**config.mk**
```make
export PLATFORM = ihp-sg13g2
export DESIGN_NAME = bug_motion_scheduler
export DESIGN_NICKNAME = d
export VERILOG_FILES = /design/src/rtl/bug_motion_scheduler.sv
export SDC_FILE = /design/constraint.sdc
export NUM_CORES = 1
export LEC_CHECK = 0
export ABC_AREA = 1
export BUFFER_PORTS_ARGS = -buffer_cell sg13g2_buf_2
export CAP_MARGIN = 15
export CORE_MARGIN = 17
export CORE_UTILIZATION = 51
export CTS_BUF_LIST = sg13g2_buf_4 sg13g2_buf_8
export DETAILED_ROUTE_END_ITERATION = 16
export PLACE_DENSITY_LB_ADDON = 0.2
export SYNTH_ARGS = -nofsm -noshare
export SYNTH_HDL_FRONTEND = slang
export SYNTH_SLANG_ARGS = --single-unit
```
**constraint.sdc**
```tcl
create_clock -name pclk -period 2.5 [get_ports pclk]
set_input_delay 0.25 -clock pclk [delete_from_list [all_inputs] [get_ports pclk]]
set_output_delay 0.25 -clock pclk [all_outputs]
set_load 0.02 [all_outputs]
```
**src/rtl/bug_motion_scheduler.sv**
```systemverilog
// Moves up to NUM_BUGS sprites clockwise around a rectangular path using one
// shared step engine; a prescaled tick starts a round-robin pass, one bug per clock.
module bug_motion_scheduler #(
    parameter int NUM_BUGS  = 4,
    parameter int TICK_DIV  = 40000,
    parameter int SPAWN_GAP = 64,
    parameter int X_MIN     = 200,
    parameter int X_MAX     = 547,
    parameter int Y_MIN     = 200,
    parameter int Y_MAX     = 446
) (
    input  logic                     pclk,
    input  logic                     rst,
    input  logic                     start,
    input  logic [NUM_BUGS-1:0]      kill,
    output logic [12*NUM_BUGS-1:0]   xpos,
    output logic [12*NUM_BUGS-1:0]   ypos,
    output logic [2*NUM_BUGS-1:0]    rotation,
    output logic [NUM_BUGS-1:0]      active,
    output logic                     busy,
    output logic                     lap_done,
    output logic                     all_clear
);
    localparam int PS_W  = $clog2(TICK_DIV);
    localparam int NS_W  = $clog2(NUM_BUGS + 1);
    localparam int IDX_W = (NUM_BUGS > 1) ? $clog2(NUM_BUGS) : 1;
    localparam int GAP_W = (SPAWN_GAP > 1) ? $clog2(SPAWN_GAP) : 1;

    localparam logic [PS_W-1:0]  PS_LAST   = PS_W'(TICK_DIV - 1);
    localparam logic [NS_W-1:0]  NS_ALL    = NS_W'(NUM_BUGS);
    localparam logic [IDX_W-1:0] IDX_LAST  = IDX_W'(NUM_BUGS - 1);
    localparam logic [GAP_W-1:0] GAP_RELOAD = GAP_W'(SPAWN_GAP - 1);
    localparam logic [11:0]      X_LO = 12'(X_MIN);
    localparam logic [11:0]      X_HI = 12'(X_MAX);
    localparam logic [11:0]      Y_LO = 12'(Y_MIN);
    localparam logic [11:0]      Y_HI = 12'(Y_MAX);

    typedef enum logic [1:0] {S_IDLE, S_WAIT_TICK, S_UPDATE, S_CHECK} state_t;

    state_t             state_reg;
    logic [PS_W-1:0]    prescaler_reg;
    logic [NS_W-1:0]    next_spawn_reg;
    logic [GAP_W-1:0]   gap_cnt_reg;
    logic [IDX_W-1:0]   idx_reg;
    logic               spawned_reg;
    logic [IDX_W-1:0]   spawned_idx_reg;
    logic [NUM_BUGS-1:0] active_reg;
    logic               busy_reg;
    logic               lap_done_reg;
    logic               all_clear_reg;
    logic [11:0]        x_reg   [NUM_BUGS];
    logic [11:0]        y_reg   [NUM_BUGS];
    logic [1:0]         rot_reg [NUM_BUGS];

    logic               tick;
    logic [IDX_W-1:0]   spawn_idx;
    logic               step_en;
    logic [11:0]        cur_x, cur_y, step_x, step_y;
    logic [1:0]         cur_rot, step_rot;
    logic               step_lap;

    assign tick      = (prescaler_reg == PS_LAST);
    assign spawn_idx = next_spawn_reg[IDX_W-1:0];

    // Shared step engine: evaluates the bug selected by idx_reg on its current values.
    always_comb begin
        cur_x    = x_reg[idx_reg];
        cur_y    = y_reg[idx_reg];
        cur_rot  = rot_reg[idx_reg];
        step_x   = cur_x;
        step_y   = cur_y;
        step_rot = cur_rot;
        step_lap = 1'b0;
        step_en  = active_reg[idx_reg] && !kill[idx_reg]
                   && !(spawned_reg && (spawned_idx_reg == idx_reg));
        case (cur_rot)
            2'd3: if (cur_x < X_HI) step_x = cur_x + 12'd1; else step_rot = 2'd2;
            2'd2: if (cur_y < Y_HI) step_y = cur_y + 12'd1; else step_rot = 2'd1;
            2'd1: if (cur_x > X_LO) step_x = cur_x - 12'd1; else step_rot = 2'd0;
            default: begin
                if (cur_y > Y_LO) begin
                    step_y = cur_y - 12'd1;
                end else begin
                    step_rot = 2'd3;
                    step_lap = 1'b1;
                end
            end
        endcase
    end

    always_ff @(posedge pclk) begin
        if (rst) begin
            state_reg       <= S_IDLE;
            prescaler_reg   <= '0;
            next_spawn_reg  <= '0;
            gap_cnt_reg     <= '0;
            idx_reg         <= '0;
            spawned_reg     <= 1'b0;
            spawned_idx_reg <= '0;
            active_reg      <= '0;
            busy_reg        <= 1'b0;
            lap_done_reg    <= 1'b0;
            all_clear_reg   <= 1'b0;
            for (int i = 0; i < NUM_BUGS; i++) begin
                x_reg[i]   <= X_LO;
                y_reg[i]   <= Y_LO;
                rot_reg[i] <= 2'd3;
            end
        end else begin
            lap_done_reg  <= 1'b0;
            all_clear_reg <= 1'b0;
            // Kill is sampled every cycle; a spawn written below overrides it for one cycle.
            active_reg    <= active_reg & ~kill;
            if (state_reg == S_IDLE) begin
                prescaler_reg <= '0;
            end else begin
                prescaler_reg <= tick ? '0 : prescaler_reg + 1'b1;
            end

            case (state_reg)
                S_IDLE: begin
                    if (start) begin
                        state_reg      <= S_WAIT_TICK;
                        busy_reg       <= 1'b1;
                        next_spawn_reg <= '0;
                        gap_cnt_reg    <= '0;
                        spawned_reg    <= 1'b0;
                    end
                end
                S_WAIT_TICK: begin
                    if (tick) begin
                        spawned_reg <= 1'b0;
                        if ((next_spawn_reg < NS_ALL) && (gap_cnt_reg == '0)) begin
                            active_reg[spawn_idx] <= 1'b1;
                            x_reg[spawn_idx]      <= X_LO;
                            y_reg[spawn_idx]      <= Y_LO;
                            rot_reg[spawn_idx]    <= 2'd3;
                            next_spawn_reg        <= next_spawn_reg + 1'b1;
                            gap_cnt_reg           <= GAP_RELOAD;
                            spawned_reg           <= 1'b1;
                            spawned_idx_reg       <= spawn_idx;
                        end else if (gap_cnt_reg != '0) begin
                            gap_cnt_reg <= gap_cnt_reg - 1'b1;
                        end
                        idx_reg   <= '0;
                        state_reg <= S_UPDATE;
                    end
                end
                S_UPDATE: begin
                    if (step_en) begin
                        x_reg[idx_reg]   <= step_x;
                        y_reg[idx_reg]   <= step_y;
                        rot_reg[idx_reg] <= step_rot;
                        lap_done_reg     <= step_lap;
                    end
                    if (idx_reg == IDX_LAST) begin
                        state_reg <= S_CHECK;
                    end else begin
                        idx_reg <= idx_reg + 1'b1;
                    end
                end
                default: begin
                    if ((next_spawn_reg == NS_ALL) && (active_reg == '0)) begin
                        state_reg     <= S_IDLE;
                        busy_reg      <= 1'b0;
                        all_clear_reg <= 1'b1;
                    end else begin
                        state_reg <= S_WAIT_TICK;
                    end
                end
            endcase
        end
    end

    for (genvar gi = 0; gi < NUM_BUGS; gi++) begin : g_flat
        assign xpos[12*gi +: 12]   = x_reg[gi];
        assign ypos[12*gi +: 12]   = y_reg[gi];
        assign rotation[2*gi +: 2] = rot_reg[gi];
    end

    assign active    = active_reg;
    assign busy      = busy_reg;
    assign lap_done  = lap_done_reg;
    assign all_clear = all_clear_reg;
endmodule

```
==> run metrics <==
status=complete, but fails checks; violated checks=fanout limit; Root Driver=buf_8; Rel. slew slack=84.1%; Max Cap Viol=0; Die H=205 um; final period utilization=92.5%; Slew Limit Fails=0; VDD IR max=11.3 mV; ys flop type=dfrbpq_1; largest family of logic cells by synthesized area=simple AND/OR/NAND/NOR gates; TritonCTS clock tree=built; P_int=5.02 mW; post-synthesis register bit count=145; std cell rows=44; crit-path max FO=8; routed vias/inst=5.66; Final setup viols=0; via count=7789; Seq pwr share=49.7%; gpl congestion=0.540; initial antenna violation count=0; critical path arrival=2.48 ns; total CTS buffers=49; Comb pwr share=16.8%; area grow syn2layout=20.3%; Netlist cell types=34; worst path required time=2.67 ns; vias in the first global route=7614; Clock Sinks=145; Avg Cell Area, Syn=14.6 um^2; Core ar.=28400 um^2; most frequent cell after synthesis=nand2_1; final count of hold timing violations=0; Tot Pwr=6.61 mW; Pleak=738 nW; Psw=1.59 mW; startpoint types=register; TNS Setup=0 ns; top-level port count=118; Worst-Margin Slew=0.400 ns; WL Metal2=17400 um; Inserted Diodes=0; die area=42200 um^2; Wirelength per Cell=23.8 um; leading area contributor after synthesis=dfrbpq_1; Post-Syn Instances=1028; Worst-path clk slew=0.03 ns; routed wire length=32800 um; largest net degree at the start of global routing=17; clk_skew=0.00864 ns; Chip Width=205 um; Synth Warn #=1; sw frac=24.0%; HP Class=in2reg; WL Metal3=13800 um; CTS H-tree depth=5; total grt overflow=0; DR iter-0 viols=591; first-pass GRT wire length=50700 um; highest clock rate=433 MHz; clock share of power=33.4%; GRT Util Overall=10.3%; drt first pass iters=5; Seq/Total Area, Yosys=47.4%; RSZ-0062 raised after global routing=false; post-synthesis mux area share=0.726%; Setup crit end kind=register; Routed Antenna Nets=0; HPWL after detailed placement=25600 um; Longest Clk Path Bufs=3; post-layout minimum cycle time=2.31 ns; Mapped Area=15000 um^2; post-synthesis compound-gate area fraction=15.0%; Cell Pwr Density=366 nW/um^2; routed wl Metal4=1530 um; Commonest cells post-synth=nand2_1, dfrbpq_1, o21ai_1; Critical Setup Path Class=reg2reg; simple-gate share of the synthesized area=25.0%; Initial Utilization=52.7%; max-fanout violation count=1; share of post-route cells with drive strength above 1=17.8%; Nets=1369; Well Taps=0; hold_buf cts=0; Port Buf Inserts=117; Synth area leaders=dfrbpq_1, nand2_1, o21ai_1; post-synth top area share=47.4%; hold slack=0.156 ns; xor-xnor portion of the synthesized cell area=1.36%; # DRC=0; worst skew pair latency=0.30 ns
==> layer usage <==
| layer | part of all wire, % | global-route usage [%] | up-vias |
|---|---|---|---|
| Metal1 | - | - | 4027 |
| Metal2 | 53 | 26.1 | 3517 |
| Metal3 | 42 | 15.9 | 243 |
| Metal4 | 4.7 | 0.368 | 2 |
| Metal5 | 0.052 | 0 | - |
==> power by group through the flow <==
| stage | clock network (mW) | logic, mW | registers (mW) |
|---|---|---|---|
| 5_1_grt | 2.33 | 1.24 | 3.29 |
| 3_3_place_gp | 0 | 1.07 | 3.31 |
| 6_report | 2.21 | 1.11 | 3.29 |
| 3_5_place_dp | 0 | 1.08 | 3.31 |
| 2_1_floorplan | 0 | 0.992 | 3.28 |
| 4_1_cts | 2.22 | 1.09 | 3.28 |
==> cell type report <==
type	count	area [um^2]
tie	145	1050
clock inverter	15	81.6
clock buffer	49	1160
multi-input combinational	712	6300
fill	1532	10400
timing repair buffer	189	1610
sequential	145	7110
inverter	120	713
==> stage by stage <==
| stage | setup WS (ns) | utilization (%) | instances | cell area (um^2) |
|---|---|---|---|---|
| floorplan | 0.715 | - | 1172 | 16000 |
| global placement | 0.260 | 59.0 | 1308 | 16800 |
| detailed placement | 0.205 | 59.0 | 1308 | 16800 |
| CTS | 0.172 | 63.3 | 1372 | 18000 |
| global route | 0.000497 | 63.4 | 1375 | 18000 |
| finish | 0.188 | 63.4 | 1375 | 18000 |
==> cells in the final DEF, fill, tap and decap left out, drive strengths merged <==
master and instances:
a21o 5, nand2b 13, a21oi 104, mux2 6, tiehi 145, a22oi 20
nor4 8, nor2b 10, buf 238, xnor2 12, nand3b 4, nor3 30
nor2 98, o21ai 108, a221oi 2, nand3 62, nand2 215, and2 7
dfrbpq 145, nand4 6, xor2 2, inv 135
==> worst max-delay path, stage by stage, from the launching register on <==
cell and delay, ns:
dfrbpq_1 0.27, inv_2 0.13, buf_1 0.19, a21oi_1 0.10
o21ai_1 0.06, and2_1 0.11, nor3_1 0.26, nand2_1 0.10
nor3_1 0.22, nand3_1 0.24, nor2_1 0.16, o21ai_1 0.11
buf_1 0.13, o21ai_1 0.10
==> timing repair <==
item | 4_1_cts | 5_1_grt
resized for setup | 0 | 2
setup buffers | 0 | 3
endpoints found under the setup margin | 0 | 11
==> final timing paths <==
| check | startpoint | end | slack, ns | depth (start not counted) |
|---|---|---|---|---|
| setup / recovery | register | y_reg[0][10] | 0.19 | 13 |
| hold / removal | kill[3] | active[3] | 0.16 | 4 |
| hold reg to reg | prescaler_reg[0] | prescaler_reg[0] | 0.27 | 1 |
| setup reg to reg | register | y_reg[0][10] | 0.19 | 13 |
==> logic make-up after synthesis <==
| logic type | Yosys count |
|---|---|
| flip-flops | 145 |
| buffers and inverters | 170 |
| other | 1 |
| XOR/XNOR | 14 |
| multiplexers | 6 |
| AO/OA/AOI/OAI | 239 |
| AND/OR/NAND/NOR | 453 |
Power figures use the tool's default switching activity.
